File: src/rtl/xvga_timing_gen.sv
// XGA 1024x768@60 raster timing generator with a pixel-path output aligner.
// Optional test-pattern bars: define XVGA_TEST_PATTERN_EN.
module xvga_timing_gen #(
   parameter int H_ACTIVE   = 1024,
   parameter int H_FP       = 24,
   parameter int H_SYNC     = 136,
   parameter int H_BP       = 160,
   parameter int V_ACTIVE   = 768,
   parameter int V_FP       = 3,
   parameter int V_SYNC     = 6,
   parameter int V_BP       = 29,
   parameter int PIPE_DELAY = 2
) (
   input  logic        vclock,
   input  logic        reset,
   input  logic        test_mode,
   input  logic [23:0] pixel_in,
   output logic [10:0] hcount,
   output logic [9:0]  vcount,
   output logic        hsync,
   output logic        vsync,
   output logic        blank,
   output logic        frame_start,
   output logic        vblank_start,
   output logic [15:0] frame_count,
   output logic        vga_hsync,
   output logic        vga_vsync,
   output logic        vga_blank,
   output logic [23:0] vga_pixel
);

   localparam int H_TOTAL = H_ACTIVE + H_FP + H_SYNC + H_BP;
   localparam int V_TOTAL = V_ACTIVE + V_FP + V_SYNC + V_BP;

   localparam logic [10:0] H_LAST = 11'(H_TOTAL - 1);
   localparam logic [9:0]  V_LAST = 10'(V_TOTAL - 1);
   localparam logic [10:0] H_VIS  = 11'(H_ACTIVE);
   localparam logic [10:0] HS_LO  = 11'(H_ACTIVE + H_FP);
   localparam logic [10:0] HS_HI  = 11'(H_ACTIVE + H_FP + H_SYNC);
   localparam logic [9:0]  V_VIS  = 10'(V_ACTIVE);
   localparam logic [9:0]  VS_LO  = 10'(V_ACTIVE + V_FP);
   localparam logic [9:0]  VS_HI  = 10'(V_ACTIVE + V_FP + V_SYNC);

`ifdef XVGA_TEST_PATTERN_EN
   localparam int DW = 6;
`else
   localparam int DW = 3;
`endif
   localparam logic [DW-1:0] TAP_RST = DW'(3'b111) << (DW - 3);

   logic [10:0]   r_hcount;
   logic [9:0]    r_vcount;
   logic          r_hsync;
   logic          r_vsync;
   logic          r_blank;
   logic          r_frame_start;
   logic          r_vblank_start;
   logic [15:0]   r_frame_count;
   logic          r_vga_hsync;
   logic          r_vga_vsync;
   logic          r_vga_blank;
   logic [23:0]   r_vga_pixel;

   logic          w_hwrap;
   logic [10:0]   w_hnext;
   logic [9:0]    w_vnext;
   logic          w_origin;
   logic [DW-1:0] w_src;
   logic [DW-1:0] w_tap;
   logic [23:0]   w_pix;

   always_comb begin
      w_hwrap  = (r_hcount == H_LAST);
      w_hnext  = w_hwrap ? 11'd0 : r_hcount + 11'd1;
      w_vnext  = r_vcount;
      if (w_hwrap)
         w_vnext = (r_vcount == V_LAST) ? 10'd0 : r_vcount + 10'd1;
      w_origin = (w_hnext == 11'd0) && (w_vnext == 10'd0);
   end

   // Flags are decoded from the next counts so they line up with them.
   always_ff @(posedge vclock) begin
      if (reset) begin
         r_hcount       <= H_LAST;
         r_vcount       <= V_LAST;
         r_hsync        <= 1'b1;
         r_vsync        <= 1'b1;
         r_blank        <= 1'b1;
         r_frame_start  <= 1'b0;
         r_vblank_start <= 1'b0;
         r_frame_count  <= 16'hFFFF;
      end else begin
         r_hcount       <= w_hnext;
         r_vcount       <= w_vnext;
         r_hsync        <= !(w_hnext >= HS_LO && w_hnext < HS_HI);
         r_vsync        <= !(w_vnext >= VS_LO && w_vnext < VS_HI);
         r_blank        <= (w_hnext >= H_VIS) || (w_vnext >= V_VIS);
         r_frame_start  <= w_origin;
         r_vblank_start <= (w_hnext == 11'd0) && (w_vnext == V_VIS);
         if (w_origin)
            r_frame_count <= r_frame_count + 16'd1;
      end
   end

`ifdef XVGA_TEST_PATTERN_EN
   assign w_src = {r_hsync, r_vsync, r_blank, r_hcount[9:7]};
`else
   assign w_src = {r_hsync, r_vsync, r_blank};
`endif

   generate
      if (PIPE_DELAY == 0) begin : g_nodly
         assign w_tap = w_src;
      end else begin : g_dly
         logic [DW-1:0] r_dl [PIPE_DELAY];
         always_ff @(posedge vclock) begin
            if (reset) begin
               for (int i = 0; i < PIPE_DELAY; i++)
                  r_dl[i] <= TAP_RST;
            end else begin
               r_dl[0] <= w_src;
               for (int i = 1; i < PIPE_DELAY; i++)
                  r_dl[i] <= r_dl[i-1];
            end
         end
         assign w_tap = r_dl[PIPE_DELAY-1];
      end
   endgenerate

`ifdef XVGA_TEST_PATTERN_EN
   logic [23:0] w_pat;
   assign w_pat = {{8{w_tap[2]}}, {8{w_tap[1]}}, {8{w_tap[0]}}};
   assign w_pix = test_mode ? w_pat : pixel_in;
`else
   logic w_unused;
   assign w_unused = test_mode;
   assign w_pix    = pixel_in;
`endif

   always_ff @(posedge vclock) begin
      if (reset) begin
         r_vga_hsync <= 1'b1;
         r_vga_vsync <= 1'b1;
         r_vga_blank <= 1'b1;
         r_vga_pixel <= 24'h0;
      end else begin
         r_vga_hsync <= w_tap[DW-1];
         r_vga_vsync <= w_tap[DW-2];
         r_vga_blank <= w_tap[DW-3];
         r_vga_pixel <= w_tap[DW-3] ? 24'h0 : w_pix;
      end
   end

   assign hcount       = r_hcount;
   assign vcount       = r_vcount;
   assign hsync        = r_hsync;
   assign vsync        = r_vsync;
   assign blank        = r_blank;
   assign frame_start  = r_frame_start;
   assign vblank_start = r_vblank_start;
   assign frame_count  = r_frame_count;
   assign vga_hsync    = r_vga_hsync;
   assign vga_vsync    = r_vga_vsync;
   assign vga_blank    = r_vga_blank;
   assign vga_pixel    = r_vga_pixel;

endmodule

File: config.mk
export PLATFORM = ihp-sg13g2
export DESIGN_NAME = xvga_timing_gen
export DESIGN_NICKNAME = d
export VERILOG_FILES = /design/src/rtl/xvga_timing_gen.sv
export SDC_FILE = /design/constraint.sdc
export NUM_CORES = 1
export LEC_CHECK = 0
export ABC_AREA = 1
export BUFFER_PORTS_ARGS = -buffer_cell sg13g2_buf_1
export CORE_UTILIZATION = 25
export CTS_BUF_LIST = sg13g2_buf_4
export DETAILED_ROUTE_END_ITERATION = 10
export SYNTH_ARGS = -nofsm -noshare
export SYNTH_HDL_FRONTEND = slang
export SYNTH_SLANG_ARGS = --single-unit
File: constraint.sdc
create_clock -name vclock -period 5.7 [get_ports vclock]
set_clock_uncertainty 0.05 [all_clocks]
set_input_delay 0.285 -clock vclock [delete_from_list [all_inputs] [get_ports vclock]]
set_output_delay 0.285 -clock vclock [all_outputs]
set_load 0.03 [all_outputs]
==> qor.yml, run 1 <==
status: "finished with violations"
violations: "max-fanout violations"
synth_top_area_share_pct: 62.3
ant_nets: 0
cpPeakStageDelay_ps: 280
cts.sinks: 75
clock_latency_ps: 290
clock_power_share_pct: 20.7
p_switching_mw: 0.242
r2r_start: "hcount[0]"
gp_congestion: 0.527
drv_cap: 0
io_pins: 96
grt_max_degree: 17
routed_wl_um: 11200
yosys_warnings: 1
ir_worst_vdd_uv: 1600
vias: 2468
overflow: 0
viasPerCell: 4.73
p_per_area_mw_per_mm2: 152
reg2reg_to: "frame_count[15]"
p_leak_nw: 1010
area_delta_synth_final_pct: 25.8
syn_area_mm2: 0.00590
rows: 40
total_power_mw: 1.13
drt-pass1-iter-count: 4
worstPathMaxFanout: 8
num-fill-cells: 1540
synthDistinctLibCells: 25
seqCellArea_mm2: 0.00367
core_mm2: 0.0232
tritoncts: "built"
synth-seq-cells: 75
period_share_pct: 47.1
slowest_stage: "nor3_2"
finalCriticalPeriod_ps: 2680
finalSetupTns_ps: 0
maxSlewViolCount: 0
swShare_pct: 21.5
synth_area_leaders: "dfrbpq_1 62%, nand3_1 6.9%, nand2_1 6.0%"
critPathLaunch: "hcount[0]"
setup_viol: 0
worstMarginPinSlew_ps: 274
drv_fanout: 1
die_height_um: 189
cts.hold.buffers_added: 0
grt_pass1_vias: 2637
antenna_found_initial: 0
cp_cell_sequence: "nand3_1, nor3_2, nand4_1, nor3_2, nand4_1, xnor2_1, nand3_1, nor3_2, buf_1, buf_1, nand3_1, nand3_1"
max_slew_margin_pct: 89.1
cts_buffers: 17
hold_slack_ps: 84.5
worstSetupStartpointType: "register"
synth_area_per_cell_um2: 18.0
start_util_pct: 25.5
multi_input_area_mm2: 0.00199
h-tree-depth: 4
grt_first_pass_wirelength_um: 17900
cp.required_ps: 5820
p_int_mw: 0.884
cts_resized: 0
hold_violations: 0
grt_usage_pct: 4.54
ys_seq_area_share_pct: 62.3
cp-end-kind: "register"
path_class: "reg -> reg"
seqPwrFrac_pct: 65.3
crit_top_cell: "nand3_1"
r2r_cells: 12
min_path_type: "in -> reg"
path_clk_slew_ps: 40
fmax_mhz: 373
worstPathArrival_ps: 2810
holdPathStages: 2
synth_most_common_cell: "dfrbpq_1"
finalNetCount: 546
netlist_instances: 327
drc_errors: 0
final_util_pct: 32.0
cts_root_buf: "buf_4"
rrSetupSlack_ps: 3020
place_hpwl_um: 8980
diodes: 0
layout-drive-gt1-share_pct: 4.60
yosys.area.top_type: "dfrbpq_1"
rsz0062_at_grt: "false"
tap_cells: 0
drtIter0Drc: 110
dieArea_mm2: 0.0356
die_w_um: 189
synthFlopType: "dfrbpq_1"
cts_buffer_depth: 2
io_buffers: 94
p_comb_share_pct: 14.0
wl_per_cell_um: 21.4
cp-endpoint: "frame_count[15]"
yosys-top-cells-count: "75 x dfrbpq_1, 49 x nand2_1, 45 x nand3_1, 32 x nor2b_1, 26 x inv_1"
cts_setup_buffers: 0
## placed cells by master (no fill, tap or decap), drive strengths merged
| cell type | count |
|---|---|
| and3 | 1 |
| nand2b | 16 |
| or4 | 1 |
| nor3 | 6 |
| nor2b | 32 |
| nand2 | 51 |
| o21ai | 6 |
| buf | 127 |
| tiehi | 75 |
| a21oi | 5 |
| xnor2 | 13 |
| nand3 | 45 |
| dfrbpq | 75 |
| nand4 | 3 |
| a21o | 1 |
| xor2 | 9 |
| nor2 | 22 |
| and2 | 2 |
| nor4 | 1 |
| inv | 31 |
## kinds of logic after synthesis
group                  share of synthesized area [%]
other                                          0.123
XOR/XNOR                                        5.42
AND/OR/NAND/NOR                                 26.3
flip-flops                                      62.3
buffers and inverters                           3.88
AO/OA/AOI/OAI                                   2.00
## layout make-up
type | instances | share of cell area, %
Sequential cell | 75 | 49.5
Timing Repair Buffer | 110 | 10.8
Inverter | 26 | 1.91
Tie cell | 75 | 7.34
Clock inverter | 5 | 0.367
Clock buffer | 17 | 3.33
Multi-Input combinational cell | 214 | 26.8
## power groups by stage
| stage | Sequential [mW] | Combinational (mW) | Clock, mW |
|---|---|---|---|
| final | 0.736 | 0.158 | 0.233 |
| after global routing | 0.739 | 0.177 | 0.267 |
| after CTS | 0.736 | 0.161 | 0.247 |
| after detailed placement | 0.745 | 0.160 | 0 |
| after global placement | 0.743 | 0.158 | 0 |
| after floorplan | 0.768 | 0.0885 | 0 |
## per-layer routing
| metal | global-route usage, % | vias up | wire length (µm) |
|---|---|---|---|
| Metal5 | 0 | - | 0 |
| Metal4 | 0.0251 | 0 | 91 |
| Metal3 | 7.23 | 26 | 5030 |
| Metal2 | 11.4 | 1025 | 6050 |
| Metal1 | - | 1417 | - |
## worst max-delay path, delay by kind of cell (launching register included)
kind	cells	cell delay [ps]
buffers and inverters	2	400
DFF	1	230
xor gates and xnor gates	1	160
and+or+nand+nor	9	1710
## state kept, by name (all words and copies together), names as in the netlist, 6 cells and up
name	flops
vcount	10
hcount	11
g_dly.r_dl	6
vga_pixel	24
frame_count	16
## worst min-delay path by stage
| stage | startpoint | endpoint | slack, ps |
|---|---|---|---|
| after detailed placement | g_dly.r_dl[0][5] | vga_hsync | 210 |
| after global placement | g_dly.r_dl[0][0] | g_dly.r_dl[0][3] | 200 |
| final | pixel_in[7] | vga_pixel[7] | 80 |
| after global routing | pixel_in[13] | vga_pixel[13] | 40 |
| after CTS | pixel_in[7] | vga_pixel[7] | 60 |
| after floorplan | g_dly.r_dl[0][0] | g_dly.r_dl[0][3] | 200 |
## per-stage QoR
step | setup slack (ps) | cell area [µm²] | instances
floorplan | 3440 | 6430 | 401
detailed placement | 2970 | 7150 | 500
finish | 3020 | 7420 | 522
CTS | 2950 | 7420 | 522
global route | 2680 | 7420 | 522
global placement | 3030 | 7150 | 500
No activity file was read; power rests on OpenSTA's default activity.
==> run 2, diff against run 1 <==
--- a/config.mk
+++ b/config.mk
@@ -5,7 +5,7 @@
 export SDC_FILE = /design/constraint.sdc
 export NUM_CORES = 1
 export LEC_CHECK = 0
-export ABC_AREA = 1
+export ABC_AREA = 0
 export BUFFER_PORTS_ARGS = -buffer_cell sg13g2_buf_1
 export CORE_UTILIZATION = 25
 export CTS_BUF_LIST = sg13g2_buf_4
==> constraint.sdc (replaced) <==
create_clock -name vclock -period 2.4 [get_ports vclock]
set_clock_uncertainty 0.05 [all_clocks]
set_input_delay 0.12 -clock vclock [delete_from_list [all_inputs] [get_ports vclock]]
set_output_delay 0.12 -clock vclock [all_outputs]
set_load 0.03 [all_outputs]
==> run 2 against run 1 <==
  * The run still ends with max-fanout violations unresolved
  * Routed wire length up 14%
  * Worst setup slack worse by 2800 ps
  * Sequential power up 140%
  * Register-to-register slack worse by 2800 ps
  * Core utilization up 1.3 points
  * Power up 140%
  * Non-clock buffer count up 32
  * Cell count up 7.7%
  * First-iteration DRC count up 37%
  * Critical path type unchanged
  * Critical endpoint is now frame_count[4]
  * Highest routed layer unchanged
==> qor.yml, run 2 <==
grt_usage_pct: 4.77
seqCellArea_mm2: 0.00367
status: "finished with violations"
yosys_warnings: 1
finalCriticalPeriod_ps: 2210
cpPeakStageDelay_ps: 310
start_util_pct: 25.6
place_hpwl_um: 9690
die_height_um: 193
critPathBufInv: 1
routed_wl_um: 12700
io_pins: 96
overflow: 0
ir_worst_vdd_uv: 2500
p_per_area_mw_per_mm2: 329
grt_max_degree: 17
worstPathMaxFanout: 8
core_mm2: 0.0244
finalSetupTns_ps: 0
p_leak_nw: 1050
dieArea_mm2: 0.0372
slowest_stage: "nand4_1"
yosys.area.top_type: "dfrbpq_1"
cp.required_ps: 2540
period_share_pct: 92.0
drv_fanout: 1
io_buffers: 94
cts_setup_buffers: 0
tap_cells: 0
synth_most_common_cell: "dfrbpq_1"
synth-seq-cells: 75
rows: 41
synth_area_leaders: "dfrbpq_1 59%, and2_1 4.7%, nand2_1 3.8%"
min_path_type: "in -> reg"
viasPerCell: 5.17
clock_latency_ps: 290
cts_buffer_depth: 2
cts_buffers: 17
drt-pass1-iter-count: 4
drv_cap: 0
cp_cell_sequence: "nand4_1, or2_1, nor4_2, and2_1, a221oi_1, nor3_2, buf_1, nand4_1, nor2b_1"
worstMarginPinSlew_ps: 414
wl_metal4_um: 174
gp_congestion: 0.495
most-common-layout-cells: "118 x buf_1, 75 x dfrbpq_1, 75 x tiehi"
netlist_instances: 341
path_clk_slew_ps: 40
worstPathArrival_ps: 2340
die_w_um: 193
violations: "max-fanout violations"
drc_errors: 0
grt_first_pass_wirelength_um: 19600
finalNetCount: 586
diodes: 0
hold_violations: 0
path_class: "reg -> reg"
multi_input_area_mm2: 0.00232
grt_pass1_vias: 2974
synth_area_per_cell_um2: 18.3
ant_nets: 0
final_common_cell: "buf_1"
area_delta_synth_final_pct: 30.4
place_ws_ps: 254
wirelength_metal2_um: 6800
cp-end-kind: "register"
h-tree-depth: 4
worstSetupStartpointType: "register"
maxSlewViolCount: 0
crit_top_cell: "nand4_1"
setup_ws_ps: 192
antenna_found_initial: 0
tritoncts: "built"
fmax_mhz: 453
cts_root_buf: "buf_4"
syn_area_mm2: 0.00623
max_slew_margin_pct: 83.5
drtIter0Drc: 151
wl_metal3_um: 5770
ys_seq_area_share_pct: 58.9
crit_family: "simple AND/OR/NAND/NOR gates"
yosys-top-cells-count: "75 x dfrbpq_1, 33 x nand2_1, 32 x and2_1, 27 x nor2_1, 23 x or2_1"
largest_reg_flops: 24
wl_per_cell_um: 22.7
rsz0062_at_grt: "false"
synth_top_area_share_pct: 58.9
layout-drive-gt1-share_pct: 3.91
cts.sinks: 75
setup_viol: 0
synthFlopType: "dfrbpq_1"
rrSetupSlack_ps: 190
num-fill-cells: 1604
synthDistinctLibCells: 31
vias: 2905
## run 2: cell count changes after synthesis, moves of 7 or more
cell and delta:
inv_1 -13, nand2_1 -16, nand2b_1 -13, nand4_1 +8, mux2_1 +8, and2_1 +30
nor3_1 +7, o21ai_1 +8, nor2b_1 -25, nand3_1 -33, or2_1 +23
## run 2: where the power goes
part,switching [mW],internal [mW]
Clock,0.291,0.264
Sequential,0.0389,1.69
Combinational,0.252,0.138
## run 2: cell families (layout without fill, tap and decap cells)
kind of cell	count (synthesis)	after routing	share of synthesized area, %
mux	8	8	2.33
flops	75	75	58.9
xor+xnor	14	14	3.26
simple gates	176	176	25.4
buf+inv	30	177	3.78
compound gates	37	37	6.14
other cells	1	75	0.116
## run 2: layout make-up
class | count | area share, %
tie | 75 | 6.69
clock inverter | 5 | 0.335
clock buffer | 17 | 3.03
inverter | 13 | 0.870
multi-input combinational | 235 | 28.5
sequential | 75 | 45.2
timing repair buffer | 142 | 15.4
## run 2: metrics by stage
stage | power [mW] | instances | area (µm²) | hold slack, ps | utilization (%)
after floorplan | 2.00 | 415 | 6770 | 157 | -
after global placement | 2.10 | 516 | 7460 | 217 | 30.6
after detailed placement | 2.11 | 516 | 7460 | 217 | 30.6
after CTS | 2.70 | 562 | 8130 | 44.1 | 33.3
after global routing | 2.81 | 562 | 8130 | 32.2 | 33.3
final | 2.67 | 562 | 8130 | 55.1 | 33.3
## run 2: what timing repair did
| item | 4_1_cts | 5_1_grt |
|---|---|---|
| hold endpoints to repair | 24 | 0 |
| resized for setup | 0 | 1 |
| setup endpoints to repair | 0 | 1 |
| hold buffers | 24 | 0 |
## run 2: final timing paths
| path | from | end | cells after the start |
|---|---|---|---|
| setup reg to reg | hcount[2] | frame_count[4] | 9 |
| hold reg to reg | g_dly.r_dl[0][1] | g_dly.r_dl[0][4] | 1 |
| setup / recovery | hcount[2] | frame_count[4] | 9 |
| hold / removal | reset | vga_hsync | 2 |
## run 2: worst register-to-register path, stage delays in order (launching register included)
cell and delay [ps]:
dfrbpq_1 230, nand4_1 310, or2_1 260, nor4_2 230
and2_1 160, a221oi_1 190, nor3_2 280, buf_1 170
nand4_1 130, nor2b_1 100
## run 2: layer usage
layer / track usage (%) / share of wire, % / vias to the layer above
Metal5: 0 / 0 / -
Metal4: 0.216 / 1.4 / 0
Metal3: 7.66 / 45 / 36
Metal2: 11.6 / 53 / 1298
Metal1: - / - / 1571
==> run 3, diff against run 2 <==
--- a/config.mk
+++ b/config.mk
@@ -10,6 +10,7 @@
 export CORE_UTILIZATION = 25
 export CTS_BUF_LIST = sg13g2_buf_4
 export DETAILED_ROUTE_END_ITERATION = 10
+export REMOVE_ABC_BUFFERS = 1
 export SYNTH_ARGS = -nofsm -noshare
 export SYNTH_HDL_FRONTEND = slang
 export SYNTH_SLANG_ARGS = --single-unit
==> run 3 against run 2 <==
  * Clock power down 1%
  * Via count is 1.1% lower
  * Cell count increased by 0.36%
  * First-iteration DRC count decreased by 30%
  * Register-to-register slack better by 60 ps
  * Highest routed layer unchanged
  * Worst hold slack improved by 2.1 ps
  * Maximum frequency increased by 3.0%
  * Die area did not move
  * The flow still finishes with violations (max-fanout violations)
  * Final area rose by 0.16%
  * Global-route usage is 0.12 points higher
  * Critical path depth unchanged
==> qor.yml, run 3 (synthesis gave the netlist of run 2 again) <==
status: "finished with violations"
violations: "max-fanout violations"
finalSetupTns_ps: 0
ir_worst_vdd_uv: 3180
grt_pass1_vias: 2884
die_height_um: 193
worstPathArrival_ps: 2270
num-fill-cells: 1597
drtIter0Drc: 106
finalCriticalPeriod_ps: 2150
setup_viol: 0
p_comb_share_pct: 15.0
viasPerCell: 5.10
cts.sinks: 75
p_per_area_mw_per_mm2: 329
final_common_cell: "buf_1"
wirelength_metal2_um: 6880
setup_ws_ps: 255
final_cell_area_mm2: 0.00814
dieArea_mm2: 0.0372
diodes: 0
final_util_pct: 33.4
layout-drive-gt1-share_pct: 3.90
grt_first_pass_wirelength_um: 20100
period_share_pct: 89.4
wl_metal4_um: 264
core_mm2: 0.0244
cts_resized: 0
min_path_type: "in -> reg"
antenna_found_initial: 0
drt-pass1-iter-count: 4
finalNetCount: 588
path_class: "reg -> reg"
rsz0062_at_grt: "false"
cts_buffers: 17
vias: 2874
hold_violations: 0
die_w_um: 193
cts_buffer_depth: 2
cp-end-kind: "register"
fmax_mhz: 466
start_util_pct: 25.6
tap_cells: 0
wl_per_cell_um: 23.8
rows: 41
cp_cell_sequence: "or4_1, nor4_1, nand4_1, a221oi_1, nor2_1, nor3_2, buf_1, nand3_1, mux2_1"
gp_congestion: 0.484
slowest_stage: "dfrbpq_1"
clock_power_share_pct: 20.5
area_delta_synth_final_pct: 30.6
drv_cap: 0
worstPathMaxFanout: 8
h-tree-depth: 4
p_leak_nw: 1050
seqPwrFrac_pct: 64.6
grt_max_degree: 17
cp.required_ps: 2530
critPathLaunch: "vcount[4]"
path_clk_slew_ps: 40
cpPeakStageDelay_ps: 260
overflow: 0
largest_reg_flops: 24
place_ws_ps: 218
p_switching_mw: 0.579
clock_latency_ps: 290
routed_wl_um: 13400
place_hpwl_um: 10400
wl_metal3_um: 6270
worstMarginPinSlew_ps: 384
max_slew_margin_pct: 84.7
hold_start: "reset"
most-common-layout-cells: "119 x buf_1, 75 x dfrbpq_1, 75 x tiehi"
swShare_pct: 21.6
io_buffers: 94
cts_root_buf: "buf_4"
grt_usage_pct: 4.89
worstSetupStartpointType: "register"
total_power_mw: 2.68
maxSlewViolCount: 0
drv_fanout: 1
r2r_start: "vcount[4]"
p_int_mw: 2.10
dpl-instance-area_mm2: 0.00746
tritoncts: "built"
drc_errors: 0
ant_nets: 0
io_pins: 96
run 3: critical path: cells and delay by family (launching register included):
kind,cells,cell delay (ps)
and+or+nand+nor,6,1190
DFF,1,260
AOI/OAI and AO/OA,1,210
buffers and inverters,1,160
muxes,1,140
run 3: final cells by class:
cell class                 instances  area, µm²  area share, %
tie                               75        544           6.68
clock inverter                     5       27.2          0.334
clock buffer                      17        247           3.03
inverter                          13       70.8          0.869
timing repair buffer             144       1260           15.5
sequential                        75       3670           45.1
multi-input combinational        235       2320           28.4
run 3: final timing paths:
kind / end / cells after the start / slack (ps)
setup reg to reg: frame_count[2] / 9 / 250
setup / recovery: frame_count[2] / 9 / 250
hold / removal: vga_hsync / 2 / 60
hold reg to reg: g_dly.r_dl[0][3] / 1 / 240
run 3: power by group through the flow:
stage | Sequential [mW] | Clock (mW) | Combinational, mW
floorplan | 1.80 | 0 | 0.189
global placement | 1.75 | 0 | 0.361
detailed placement | 1.75 | 0 | 0.371
CTS | 1.73 | 0.573 | 0.397
global route | 1.73 | 0.618 | 0.445
finish | 1.73 | 0.548 | 0.401
run 3: layer usage:
metal	vias to the layer above	share of wire, %	global-route usage, %
Metal1	1577	-	-
Metal2	1238	51	11.9
Metal3	59	47	8.03
Metal4	0	2.0	0
Metal5	-	0	0
run 3: repair_timing:
item / in CTS / in global routing
setup buffers: 0 / 3
hold endpoints to repair: 24 / 0
hold buffers: 24 / 0
setup endpoints to repair: 0 / 3
run 3: through the flow:
stage,instances,hold WS (ps)
2_1_floorplan,398,123
3_3_place_gp,515,218
3_5_place_dp,515,220
4_1_cts,561,66.4
5_1_grt,564,49.2
6_report,564,57.2
